This design was run with a modified .lib file in place of the original IHP SG13G2 PDK's. Gate delays, capacitances and power were changed (see the excerpt below), so these are not the results of the original IHP SG13G2. The PDK's .lef, .gds and wire RC files are unchanged.

==> config.mk <==
export PLATFORM = ihp-sg13g2
export DESIGN_NAME = rv32_register_file
export DESIGN_NICKNAME = d
export VERILOG_FILES = /design/src/rtl/rv_pkg.sv /design/src/rtl/regfile_read_port.sv /design/src/rtl/rv32_register_file.sv
export SDC_FILE = /design/constraint.sdc
export NUM_CORES = 2
export LEC_CHECK = 0
export ABC_AREA = 1
export BUFFER_PORTS_ARGS = -buffer_cell sg13g2_buf_2
export CAP_MARGIN = 20
export CORE_MARGIN = 18
export CORE_UTILIZATION = 45
export DETAILED_ROUTE_END_ITERATION = 16
export GPL_TIMING_DRIVEN = 0
export LIB_FILES = /design/modified/sg13g2_stdcell_typ_1p20V_25C.lib
export SYNTH_ARGS = -nofsm -noshare
export SYNTH_HDL_FRONTEND = slang
export SYNTH_SLANG_ARGS = --single-unit
==> constraint.sdc <==
create_clock -name clk -period 1 [get_ports clk]
set_input_delay 0.05 -clock clk [delete_from_list [all_inputs] [get_ports clk]]
set_output_delay 0.05 -clock clk [all_outputs]
set_load 0.01 [all_outputs]
==> src/rtl/rv_pkg.sv <==
// Shared RV32 core definitions: data width, register addressing, x0 index.
package rv_pkg;

    localparam int unsigned XLEN       = 32;
    localparam int unsigned REG_ADDR_W = 5;
    localparam int unsigned NUM_REGS   = 32;

    localparam logic [REG_ADDR_W-1:0] REG_ZERO = 5'd0;

    typedef logic [XLEN-1:0] xlen_t;

endpackage

==> src/rtl/regfile_read_port.sv <==
// One combinational register-file read port; address 0 always returns zero.
module regfile_read_port
    import rv_pkg::*;
#(
    parameter int unsigned XLEN     = rv_pkg::XLEN,
    parameter int unsigned NUM_REGS = rv_pkg::NUM_REGS,
    parameter int unsigned ADDR_W   = rv_pkg::REG_ADDR_W
) (
    input  logic [ADDR_W-1:0]                 addr,
    input  logic [NUM_REGS-1:1][XLEN-1:0]     regs,
    output logic [XLEN-1:0]                   data
);

    // Select the addressed register; x0 is not stored, so no entry matches it and the default zero remains.
    always_comb begin
        data = '0;
        for (int unsigned i = 1; i < NUM_REGS; i++) begin
            if (addr == ADDR_W'(i)) begin
                data = regs[i];
            end
        end
    end

endmodule

==> src/rtl/rv32_register_file.sv <==
// RV32I integer register file: 31 stored registers (x1..x31), x0 reads zero,
// two combinational read ports and one synchronous write port.
module rv32_register_file
    import rv_pkg::*;
#(
    parameter int unsigned XLEN     = rv_pkg::XLEN,
    parameter int unsigned NUM_REGS = rv_pkg::NUM_REGS,
    parameter int unsigned ADDR_W   = rv_pkg::REG_ADDR_W
) (
    input  logic              clk,
    input  logic              rst,
    input  logic              write_enable,
    input  logic [ADDR_W-1:0] rs1_addr,
    input  logic [ADDR_W-1:0] rs2_addr,
    input  logic [ADDR_W-1:0] rd_addr,
    input  logic [XLEN-1:0]   rd_data,
    output logic [XLEN-1:0]   rs1_data,
    output logic [XLEN-1:0]   rs2_data
);

    logic [NUM_REGS-1:1][XLEN-1:0] regs;
    logic [NUM_REGS-1:1]           wr_sel;

    // Write decoder: one-hot select of the destination; rd_addr 0 selects nothing, so x0 writes are dropped.
    always_comb begin
        wr_sel = '0;
        for (int unsigned i = 1; i < NUM_REGS; i++) begin
            wr_sel[i] = write_enable && (rd_addr == ADDR_W'(i));
        end
    end

    // Storage: cleared asynchronously while rst is low, otherwise the selected register captures rd_data.
    always_ff @(posedge clk or negedge rst) begin
        if (!rst) begin
            regs <= '0;
        end else begin
            for (int unsigned i = 1; i < NUM_REGS; i++) begin
                if (wr_sel[i]) begin
                    regs[i] <= rd_data;
                end
            end
        end
    end

    regfile_read_port #(
        .XLEN     (XLEN),
        .NUM_REGS (NUM_REGS),
        .ADDR_W   (ADDR_W)
    ) u_rs1_port (
        .addr (rs1_addr),
        .regs (regs),
        .data (rs1_data)
    );

    regfile_read_port #(
        .XLEN     (XLEN),
        .NUM_REGS (NUM_REGS),
        .ADDR_W   (ADDR_W)
    ) u_rs2_port (
        .addr (rs2_addr),
        .regs (regs),
        .data (rs2_data)
    );

endmodule

==> ihp-sg13g2_excerpts/config.mk <==
# Some lines of ihp-sg13g2/config.mk
# The design's config.mk overrides what is set with ?=.
export DONT_USE_CELLS += \
sg13g2_lgcp_1 \
sg13g2_sighold \
sg13g2_slgcp_1 \
sg13g2_dfrbp_2
export IO_PLACER_V ?= Metal2
export IO_PLACER_H ?= Metal3
export CORE_MARGIN ?= 17.5
export PLACE_DENSITY ?= 0.65
export MIN_ROUTING_LAYER    ?= Metal2
export MAX_ROUTING_LAYER    ?= Metal5
==> ihp-sg13g2_excerpts/tech.lef <==
# Some lines of ihp-sg13g2/lef/sg13g2_tech.lef
LAYER Metal1
  TYPE ROUTING ;
  DIRECTION HORIZONTAL ;
  PITCH 0.42 ;
  WIDTH 0.16 ;
END Metal1
LAYER Metal2
  TYPE ROUTING ;
  DIRECTION VERTICAL ;
  PITCH 0.48 ;
  WIDTH 0.20 ;
END Metal2
LAYER Metal3
  TYPE ROUTING ;
  DIRECTION HORIZONTAL ;
  PITCH 0.42 ;
  WIDTH 0.20 ;
END Metal3
LAYER Metal4
  TYPE ROUTING ;
  DIRECTION VERTICAL ;
  PITCH 0.48 ;
  WIDTH 0.20 ;
END Metal4
LAYER Metal5
  TYPE ROUTING ;
  DIRECTION HORIZONTAL ;
  PITCH 0.42 ;
  WIDTH 0.20 ;
END Metal5
# Some lines of ihp-sg13g2/lef/sg13g2_stdcell.lef
SITE CoreSite
  CLASS CORE ;
  SIZE 0.48 BY 3.78 ;
END CoreSite
==> ihp-sg13g2_excerpts/setRC.tcl <==
# Some lines of ihp-sg13g2/setRC.tcl
# Resistance in kohm and capacitance in pF, per um of wire. Final timing uses extracted values instead.
set_layer_rc -layer Metal2 -resistance 2.53519E-03 -capacitance 1.69121E-04
set_layer_rc -layer Metal3 -resistance 1.54329E-03 -capacitance 1.82832E-04
set_layer_rc -layer Metal4 -resistance 6.31424E-04 -capacitance 1.66454E-04
set_layer_rc -layer Metal5 -resistance 6.84051E-04 -capacitance 8.57431E-05
set_wire_rc -signal -resistance 2.07259E-03 -capacitance 1.73072E-04
set_wire_rc -clock -resistance 2.48603E-03 -capacitance 1.44812E-04
==> ihp-sg13g2_excerpts/modified/cells.lib <==
/* modified .lib (not the original values) */
/* Excerpt of the modified library that the flow read. It holds, for a selection of cell families,
   the type with the most instances after synthesis. Some cells of the worst setup path after layout
   are included. Delay tables are given for some arcs of that path, cut to the rows and columns near
   its slews and loads. Further tables are examples, with their first few index points only.
   Everything else is left out. */
/* /design/modified/sg13g2_stdcell_typ_1p20V_25C.lib (modified) */
library (sg13g2_stdcell_typ_1p20V_25C) {
  delay_model : table_lookup;
  capacitive_load_unit (1,pf);
  leakage_power_unit : "1pW";
  time_unit : "1ns";
  voltage_unit : "1V";
  input_threshold_pct_fall : 50;
  input_threshold_pct_rise : 50;
  nom_voltage : 1.2;
  output_threshold_pct_fall : 50;
  output_threshold_pct_rise : 50;
  slew_lower_threshold_pct_fall : 20;
  slew_lower_threshold_pct_rise : 20;
  slew_upper_threshold_pct_fall : 80;
  slew_upper_threshold_pct_rise : 80;
  power_lut_template (POWER_7x7ds1) {
    variable_1 : input_transition_time;
    variable_2 : total_output_net_capacitance;
  }
  lu_table_template (TIMING_DELAY_7x7ds1) {
    variable_1 : input_net_transition;
    variable_2 : total_output_net_capacitance;
  }
  power_lut_template (passive_POWER_7x1ds1) {
    variable_1 : input_transition_time;
  }
  cell (sg13g2_a21oi_1) {
    area : 9.072;
    cell_leakage_power : 74.41;
    pin (Y) {
      direction : "output";
      function : "!((A1*A2)+B1)";
      timing () {
        related_pin : "A1";
        timing_sense : negative_unate;
        timing_type : combinational;
        cell_rise (TIMING_DELAY_7x7ds1) {
          index_1 ("0.0186, 0.0966");
          index_2 ("0.001, 0.0234, 0.039");
          values ( \
            "0.0445647, 0.169768, 0.255299", \
            "0.0690154, 0.200604, 0.286538" \
          );
        }
      }
      internal_power () {
        related_pin : "B1";
        rise_power (POWER_7x7ds1) {
          index_1 ("0.0186, 0.0966, 0.174");
          index_2 ("0.001, 0.0234, 0.039");
          values ( \
            "0.00209454, 0.00251245, 0.00247389", \
            "0.00203902, 0.00228001, 0.00232487", \
            "0.00218285, 0.00220851, 0.00226409" \
          );
        }
      }
    }
    pin (A1) {
      direction : "input";
      capacitance : 0.00325503;
    }
    pin (A2) {
      direction : "input";
      capacitance : 0.00329345;
    }
    pin (B1) {
      direction : "input";
      capacitance : 0.00310855;
    }
  }
  cell (sg13g2_and2_1) {
    area : 9.072;
    cell_leakage_power : 122.473;
    pin (X) {
      direction : "output";
      function : "(A*B)";
      timing () {
        related_pin : "A";
        timing_sense : positive_unate;
        timing_type : combinational;
        cell_rise (TIMING_DELAY_7x7ds1) {
          index_1 ("0.0186, 0.0966, 0.174");
          index_2 ("0.001, 0.0234");
          values ( \
            "0.0556899, 0.113469", \
            "0.0827292, 0.141326", \
            "0.100473, 0.159764" \
          );
        }
      }
    }
    pin (A) {
      direction : "input";
      capacitance : 0.00239001;
    }
    pin (B) {
      direction : "input";
      capacitance : 0.00238395;
    }
  }
  cell (sg13g2_buf_2) {
    area : 9.072;
    pin (X) {
      direction : "output";
      function : "A";
      timing () {
        related_pin : "A";
        timing_sense : positive_unate;
        timing_type : combinational;
        cell_fall (TIMING_DELAY_7x7ds1) {
          index_1 ("0.174, 0.3294, 0.6408");
          index_2 ("0.001, 0.0468, 0.078");
          values ( \
            "0.100581, 0.154303, 0.183665", \
            "0.128512, 0.186183, 0.215497", \
            "0.166306, 0.2312, 0.261324" \
          );
        }
      }
    }
    pin (A) {
      direction : "input";
      capacitance : 0.00196444;
    }
  }
  cell (sg13g2_buf_4) {
    area : 14.5152;
    cell_leakage_power : 286.751;
    pin (X) {
      direction : "output";
      function : "A";
    }
    pin (A) {
      direction : "input";
      capacitance : 0.00277661;
    }
  }
  cell (sg13g2_dfrbpq_1) {
    area : 48.9888;
    cell_leakage_power : 382.887;
    pin (Q) {
      direction : "output";
      function : "IQ";
      timing () {
        related_pin : "CLK";
        timing_sense : non_unate;
        timing_type : rising_edge;
        cell_fall (TIMING_DELAY_7x7ds1) {
          index_1 ("0.0186, 0.0966");
          index_2 ("0.001, 0.0234");
          values ( \
            "0.194399, 0.263489", \
            "0.241786, 0.311035" \
          );
        }
      }
    }
    pin (CLK) {
      direction : "input";
      capacitance : 0.00199417;
      internal_power () {
        rise_power (passive_POWER_7x1ds1) {
          index_1 ("0.0186, 0.0966");
          values ( \
            "0.00640714, 0.00618309" \
          );
        }
      }
    }
    pin (D) {
      direction : "input";
      capacitance : 0.00102213;
    }
    pin (RESET_B) {
      direction : "input";
      capacitance : 0.0036624;
    }
    ff (IQ,IQN) {
      clear : "RESET_B'";
      clocked_on : "CLK";
      next_state : "D";
    }
  }
  cell (sg13g2_inv_1) {
    area : 5.4432;
    cell_leakage_power : 68.0435;
    pin (Y) {
      direction : "output";
      function : "!(A)";
      timing () {
        related_pin : "A";
        timing_sense : negative_unate;
        timing_type : combinational;
        cell_rise (TIMING_DELAY_7x7ds1) {
          index_1 ("0.0186, 0.0966, 0.174");
          index_2 ("0.039, 0.0648");
          values ( \
            "0.0961028, 0.149636", \
            "0.129256, 0.182963", \
            "0.158428, 0.214465" \
          );
        }
      }
    }
    pin (A) {
      direction : "input";
      capacitance : 0.00312552;
    }
  }
  cell (sg13g2_mux2_1) {
    area : 18.144;
    cell_leakage_power : 268.51;
    pin (X) {
      direction : "output";
      function : "(!S*A0)+(S*A1)";
      timing () {
        related_pin : "A0";
        timing_sense : positive_unate;
        timing_type : combinational;
        cell_rise (TIMING_DELAY_7x7ds1) {
          index_1 ("0.0186, 0.0966");
          index_2 ("0.001, 0.0234, 0.039");
          values ( \
            "0.0777625, 0.147273, 0.190965", \
            "0.112718, 0.182556, 0.226343" \
          );
        }
      }
    }
    pin (A0) {
      direction : "input";
      capacitance : 0.00216883;
    }
    pin (A1) {
      direction : "input";
      capacitance : 0.00225;
    }
    pin (S) {
      direction : "input";
      capacitance : 0.00393924;
    }
  }
  cell (sg13g2_nand2_1) {
    area : 7.2576;
    cell_leakage_power : 69.8712;
    pin (Y) {
      direction : "output";
      function : "!(A*B)";
    }
    pin (A) {
      direction : "input";
      capacitance : 0.0024819;
    }
    pin (B) {
      direction : "input";
      capacitance : 0.00256118;
    }
  }
  cell (sg13g2_nand2_2) {
    area : 10.8864;
    pin (Y) {
      direction : "output";
      function : "!(A*B)";
      timing () {
        related_pin : "B";
        timing_sense : negative_unate;
        timing_type : combinational;
        cell_fall (TIMING_DELAY_7x7ds1) {
          index_1 ("0.0186, 0.0966");
          index_2 ("0.001, 0.0468, 0.078");
          values ( \
            "0.0425955, 0.169145, 0.25359", \
            "0.0728415, 0.216094, 0.301448" \
          );
        }
      }
    }
    pin (A) {
      direction : "input";
      capacitance : 0.00480879;
    }
    pin (B) {
      direction : "input";
      capacitance : 0.00491329;
    }
  }
  cell (sg13g2_nor2_1) {
    area : 7.2576;
    cell_leakage_power : 71.3142;
    pin (Y) {
      direction : "output";
      function : "!(A+B)";
      timing () {
        related_pin : "B";
        timing_sense : negative_unate;
        timing_type : combinational;
        cell_rise (TIMING_DELAY_7x7ds1) {
          index_1 ("0.0186, 0.0966");
          index_2 ("0.001, 0.0234");
          values ( \
            "0.0357981, 0.169563", \
            "0.0589015, 0.20522" \
          );
        }
      }
      internal_power () {
        related_pin : "B";
        rise_power (POWER_7x7ds1) {
          index_1 ("0.0186, 0.0966, 0.174");
          index_2 ("0.001, 0.0234, 0.039");
          values ( \
            "0.00143851, 0.00170757, 0.00170918", \
            "0.00138479, 0.00154445, 0.00156732", \
            "0.00148402, 0.00153021, 0.00154247" \
          );
        }
      }
    }
    pin (A) {
      direction : "input";
      capacitance : 0.00279743;
    }
    pin (B) {
      direction : "input";
      capacitance : 0.00268554;
    }
  }
  cell (sg13g2_o21ai_1) {
    area : 9.072;
    cell_leakage_power : 127.906;
    pin (Y) {
      direction : "output";
      function : "!((A1+A2)*B1)";
      timing () {
        related_pin : "A1";
        timing_sense : negative_unate;
        timing_type : combinational;
        cell_rise (TIMING_DELAY_7x7ds1) {
          index_1 ("0.0186, 0.0966, 0.174");
          index_2 ("0.001, 0.0234, 0.039");
          values ( \
            "0.070852, 0.237045, 0.350843", \
            "0.101069, 0.271394, 0.385492", \
            "0.120717, 0.300791, 0.415307" \
          );
        }
      }
    }
    pin (A1) {
      direction : "input";
      capacitance : 0.00320297;
    }
    pin (A2) {
      direction : "input";
      capacitance : 0.00317357;
    }
    pin (B1) {
      direction : "input";
      capacitance : 0.00304915;
    }
  }
}
# results with the modified .lib
Use of the excerpt's cells after synthesis
- cells by type (cell ; number ; area of all instances (um^2)):
    nor2_1 ; 2419 ; 17556.1
    inv_1 ; 1042 ; 5671.8
    dfrbpq_1 ; 992 ; 48596.9
    nand2_1 ; 969 ; 7032.6
    a21oi_1 ; 945 ; 8573.0
    buf_4 ; 232 ; 3367.5
    buf_2 ; 189 ; 1714.6
    o21ai_1 ; 105 ; 952.6
    nand2_2 ; 100 ; 1088.6
    and2_1 ; 92 ; 834.6
    mux2_1 ; 4 ; 72.6
    types not in the excerpt (16) ; 1593 ; 17494.4
    total ; 8682 ; 112955.5

Slew, load and delay along the final worst setup path
Extracted parasitics: loads include the wires, and delays are computed at the effective capacitance, not at the whole load.
- kind: register -> output
- clock arrival at the launching flip-flop: 0.3637 ns
- arc by arc (cell ; arc ; edges ; input wire delay (ns) ; input slew (ns) ; fanout ; load (pF) ; cell delay (ns)):
    dfrbpq_1 ; CLK -> Q ; rise -> fall ; 0.0000 ; 0.0181 ; 2 ; 0.0091 ; 0.2188
    inv_1 ; A -> Y ; fall -> rise ; 0.0005 ; 0.0463 ; 2 ; 0.0533 ; 0.1342
    nor3_1 ; A -> Y ; rise -> fall ; 0.0068 ; 0.1651 ; 1 ; 0.0184 ; 0.1395
    nor2_1 ; A -> Y ; fall -> rise ; 0.0018 ; 0.0989 ; 1 ; 0.0079 ; 0.1098
    inv_1 ; A -> Y ; rise -> fall ; 0.0007 ; 0.0879 ; 1 ; 0.0060 ; 0.0404
    nor2_1 ; B -> Y ; fall -> rise ; 0.0004 ; 0.0273 ; 1 ; 0.0079 ; 0.0795
    nand2_2 ; B -> Y ; rise -> fall ; 0.0006 ; 0.0859 ; 1 ; 0.0072 ; 0.0878
    nor2_2 ; A -> Y ; fall -> rise ; 0.0003 ; 0.0708 ; 1 ; 0.0296 ; 0.1430
    nand2_2 ; A -> Y ; rise -> fall ; 0.0059 ; 0.1414 ; 1 ; 0.0381 ; 0.2067
    buf_2 ; A -> X ; fall -> fall ; 0.0039 ; 0.1839 ; 1 ; 0.0127 ; 0.1158
- arrival time: 1.6614 ns
- required time: 0.9500 ns
- path slack: -0.7114 ns

# results with the modified .lib
==> out/summary.md <==
• 70,800 — vias in the first global route
• yes — RSZ-0062 raised after global routing
• 288,000 sq um — Die Footprint
• 20 ps — clock slew at the register clock pins of the worst setup and hold paths
• 32.1 mW — net switching component of the power
• rd_data[29] — beginning of the worst hold path
• 992 — post-synthesis sequential element count
• Metal5 — highest metal used
• 6310 nW — leakage power
• 992 — flip-flop count of the largest register, all copies and words added
• sg13g2_dfrbpq_1 — largest area contributor in the netlist
• 85,000 — routed vias
• 27 — count of unique library cells instantiated by Yosys
• 0.315 — fraction of final layout cells sized beyond drive strength 1
• 0 — aggregate global routing overflow
• 546,000 um — HPWL after DPL
• in2reg — min-delay worst type
• 9 — logic depth of the worst register-to-register path
• 0 — tap cell instance count
• 0.452 — initial core utilization
• 503 ps — slew of the pin with the lowest slew margin
• 113,000 sq um — synthesized cell area
• 69 — IO Port Bufs
• 0.891 — global placer's final weighted congestion
• 17.8 mV — VDD IR-drop max
• finished with violations — outcome
• 410 — number of setup violations in the final report
• inv_1 > nor3_1 > nor2_1 > inv_1 > nor2_1 > nand2_2 > nor2_2 > nand2_2 > buf_2 — ordered cell list for the critical path
• 2 — Crit Path Max Fanout
• 10,200 — # nets final
• 18,700 — number of DRC violations after detailed-routing iteration 0
• 17 — largest net degree at the start of global routing
• 65.9 um — wire per inst
• 1 — Yosys warning count
• 0 — count of max-cap constraint violations
• 1660 ps — worst path arrival time
• 26.5% — post-synthesis to final-layout area growth
• 4 — number of cells traversed by the worst hold path
• 0.430 — sequential fraction of the synthesis area
• 10,100 — Post-Layout Cell Count
• 5 — htree depth
• 132 — # rows
• DRC, fanout limit, setup timing — violated checks
• 4 — maximum buffer depth of the clock tree
• 195,000 um — routed length on Metal2
• 151,000 um — Routed Metal4 length
• 0.799 — Relative slew margins
• 2 — max-fanout violation count
• 0.476 — fraction of power consumed by sequential logic
• 391 — number of design rule violations left after detail routing
• reg2out — CP Class
• -711 ps — final worst-path setup slack
• regs (992) — Regs by FF count
• 8 — number of antenna violations at the first check in global routing
• 0.296 — share of power burned in the clock network
• 174 — total CTS buffers
• 0 ps — worst clock skew on the final layout
• built — CTS tree
• 1710 ps — Tmin final
• register — kind of launch point of the worst setup path
• 120 ps — worst reg-to-reg setup slack
• 114 — I/O pins
• simple AND/OR/NAND/NOR gates — dominant delay contributor by cell family on the critical path
• 0.357 — switching portion of total power
• sg13g2_dfrbpq_1 (43%), sg13g2_nor2_1 (16%), sg13g2_a21oi_1 (7.6%) — cells taking the most area after synthesis
• 667,000 um — WL final
• 8.39 — ratio of routed vias to standard cells
• 1.71 — share of the cycle needed by the critical path after routing
• 537 um — horizontal die dimension
• 0 — Slew Limit Fails
• 537 um — Die Ht
• regs — Reg with most FFs
• 628 nW/um^2 — ratio of total power to cell area
• 220 ps — Slowest Stage Delay on Critical Path
• 8,682 — gate count after technology mapping
• 3 — critical path buffer and inverter count
• 0 — endpoints failing hold
• 584 MHz — maximum clock rate
• 9,519 — count of placed standard cells including taps
• regs[806] — worst reg2reg path endpoint
• -1650 ps — pre-CTS worst setup slack
• 390 ps — latest clock arrival within the worst-skew pair
• 812,000 um — first-pass GRT wire length
• 992 — clock net sink count
• sg13g2_buf_16 — root cell of the clock tree
• 8,732 — total nets after synthesis
• 0.430 — Yosys top cell area share
• 17 — TritonRoute pass-1 iters
• regs[806] — worst reg2reg startpoint
• -44,440 ps — setup tns final
• 950 ps — CP required
• 0.282 — Overall Global Routing Usage
• 57.7 mW — total internal power
• 13.0 sq um — mean instance size in the synthesized netlist
• 0.228 — proportion of power drawn by combinational gates
• regs[669] — Hold Path End
• 246,000 um — wire length on Metal3
• output port — CP endpoint kind
• 0 — remaining antenna violation count after routing
• sg13g2_dfrbpq_1 — cell type of the slowest stage on the worst timing path
• 250,000 sq um — core area
-- metrics by stage --
step	hold WS, ps	total power, mW	util	instance area [sq um]
2_1_floorplan	172	46.4	-	113000
3_3_place_gp	249	57.5	0.455	114000
3_5_place_dp	256	57.8	0.477	119000
4_1_cts	6.91	85.6	0.554	138000
5_1_grt	21.7	90.5	0.572	143000
6_report	54.2	89.7	0.572	143000
-- logic make-up (layout without fill, tap and decap cells) --
kind of cell	Yosys count	count (layout)	synth area share
AND/OR/NAND/NOR	4830	4830	0.339
buffers and inverters	1762	3202	0.140
AO/OA/AOI/OAI	1094	1094	0.0893
flip-flops	992	992	0.430
multiplexers	4	4	0.000643
other	0	4	0
-- worst max-delay path by stage --
| stage | start | to | depth (start not counted) |
|---|---|---|---|
| global route | regs[566] | rs1_data[22] | 9 |
| detailed placement | rs2_addr[1] | rs2_data[18] | 18 |
| CTS | regs[752] | rs1_data[16] | 7 |
| finish | regs[566] | rs1_data[22] | 9 |
| floorplan | rs2_addr[0] | rs2_data[24] | 13 |
| global placement | rst | regs[527] | 1 |
-- cells in the final DEF, fill, tap and decap left out, types with 36 or more instances in the layout --
cell,Yosys,routed
sg13g2_nor3_1,763,612
sg13g2_inv_2,10,291
sg13g2_inv_1,1042,734
sg13g2_buf_4,232,324
sg13g2_nor2_1,2419,2016
sg13g2_nand3_1,266,266
sg13g2_a21oi_1,945,944
sg13g2_buf_2,189,419
sg13g2_buf_1,118,753
sg13g2_buf_8,150,348
sg13g2_and2_1,92,83
sg13g2_dfrbpq_2,0,291
sg13g2_nand2_1,969,550
sg13g2_nor3_2,46,197
sg13g2_dfrbpq_1,992,701
sg13g2_nand2_2,100,519
sg13g2_a21o_1,44,44
sg13g2_inv_4,7,36
sg13g2_nor2b_1,93,85
sg13g2_nor2_2,77,480
sg13g2_o21ai_1,105,105
sg13g2_buf_16,11,260
-- metal layers --
metal / vias up / track usage
Metal1: 30700 / -
Metal2: 38000 / 0.471
Metal3: 10100 / 0.428
Metal4: 6174 / 0.183
Metal5: - / 0.0615
-- area by class of cell --
type / count / area (sq um)
clock buffers: 179 / 8050
diodes: 4 / 21.8
clock inverters: 3 / 16.3
fillers: 13800 / 107000
inverters: 1062 / 6570
plain buffers: 694 / 11000
multi-input cells: 5928 / 52600
repair buffers: 1264 / 15500
flip-flops and latches: 992 / 49100
-- what timing repair did --
item | in CTS | in global routing
endpoints found under the setup margin | 1230 | 583
gates cloned | 0 | 0
hold buffers | 33 | 0
pin swaps | 521 | 465
resized for setup | 2025 | 750
hold endpoints to repair | 164 | 0
setup buffers | 231 | 177
-- cell usage after synthesis --
cell type / number
sg13g2_inv_8: 2
sg13g2_nand2b_1: 1
sg13g2_nand2_2: 100
sg13g2_nand3_1: 266
sg13g2_inv_16: 1
sg13g2_buf_4: 232
sg13g2_dfrbpq_1: 992
sg13g2_nor2b_2: 1
sg13g2_nand2_1: 969
sg13g2_buf_16: 11
sg13g2_nor2_1: 2419
sg13g2_nor2b_1: 93
sg13g2_inv_4: 7
sg13g2_buf_8: 150
sg13g2_nand4_1: 3
sg13g2_buf_2: 189
sg13g2_nor3_1: 763
sg13g2_buf_1: 118
sg13g2_nor2_2: 77
sg13g2_a21o_1: 44
sg13g2_o21ai_1: 105
sg13g2_nor3_2: 46
sg13g2_a21oi_1: 945
sg13g2_mux2_1: 4
sg13g2_inv_1: 1042
sg13g2_inv_2: 10
sg13g2_and2_1: 92
-- worst reg2reg max path, stage delays in order, from the launching register on --
cell and delay, ps:
sg13g2_dfrbpq_2 240, sg13g2_inv_4 40, sg13g2_buf_1 60, sg13g2_buf_1 60
sg13g2_buf_1 60, sg13g2_buf_1 50, sg13g2_buf_1 50, sg13g2_buf_1 50
sg13g2_buf_1 60, sg13g2_a21oi_2 60
-- power groups by stage --
stage,combinational (mW),clock [mW],sequential (mW)
after CTS,17.7,25.9,41.9
after detailed placement,16.3,0,41.5
after floorplan,7.50,0,38.9
after global placement,15.1,0,42.4
after global routing,20.2,27.5,42.8
final,20.5,26.6,42.7
Note: power is estimated with default switching activity, not from simulation.
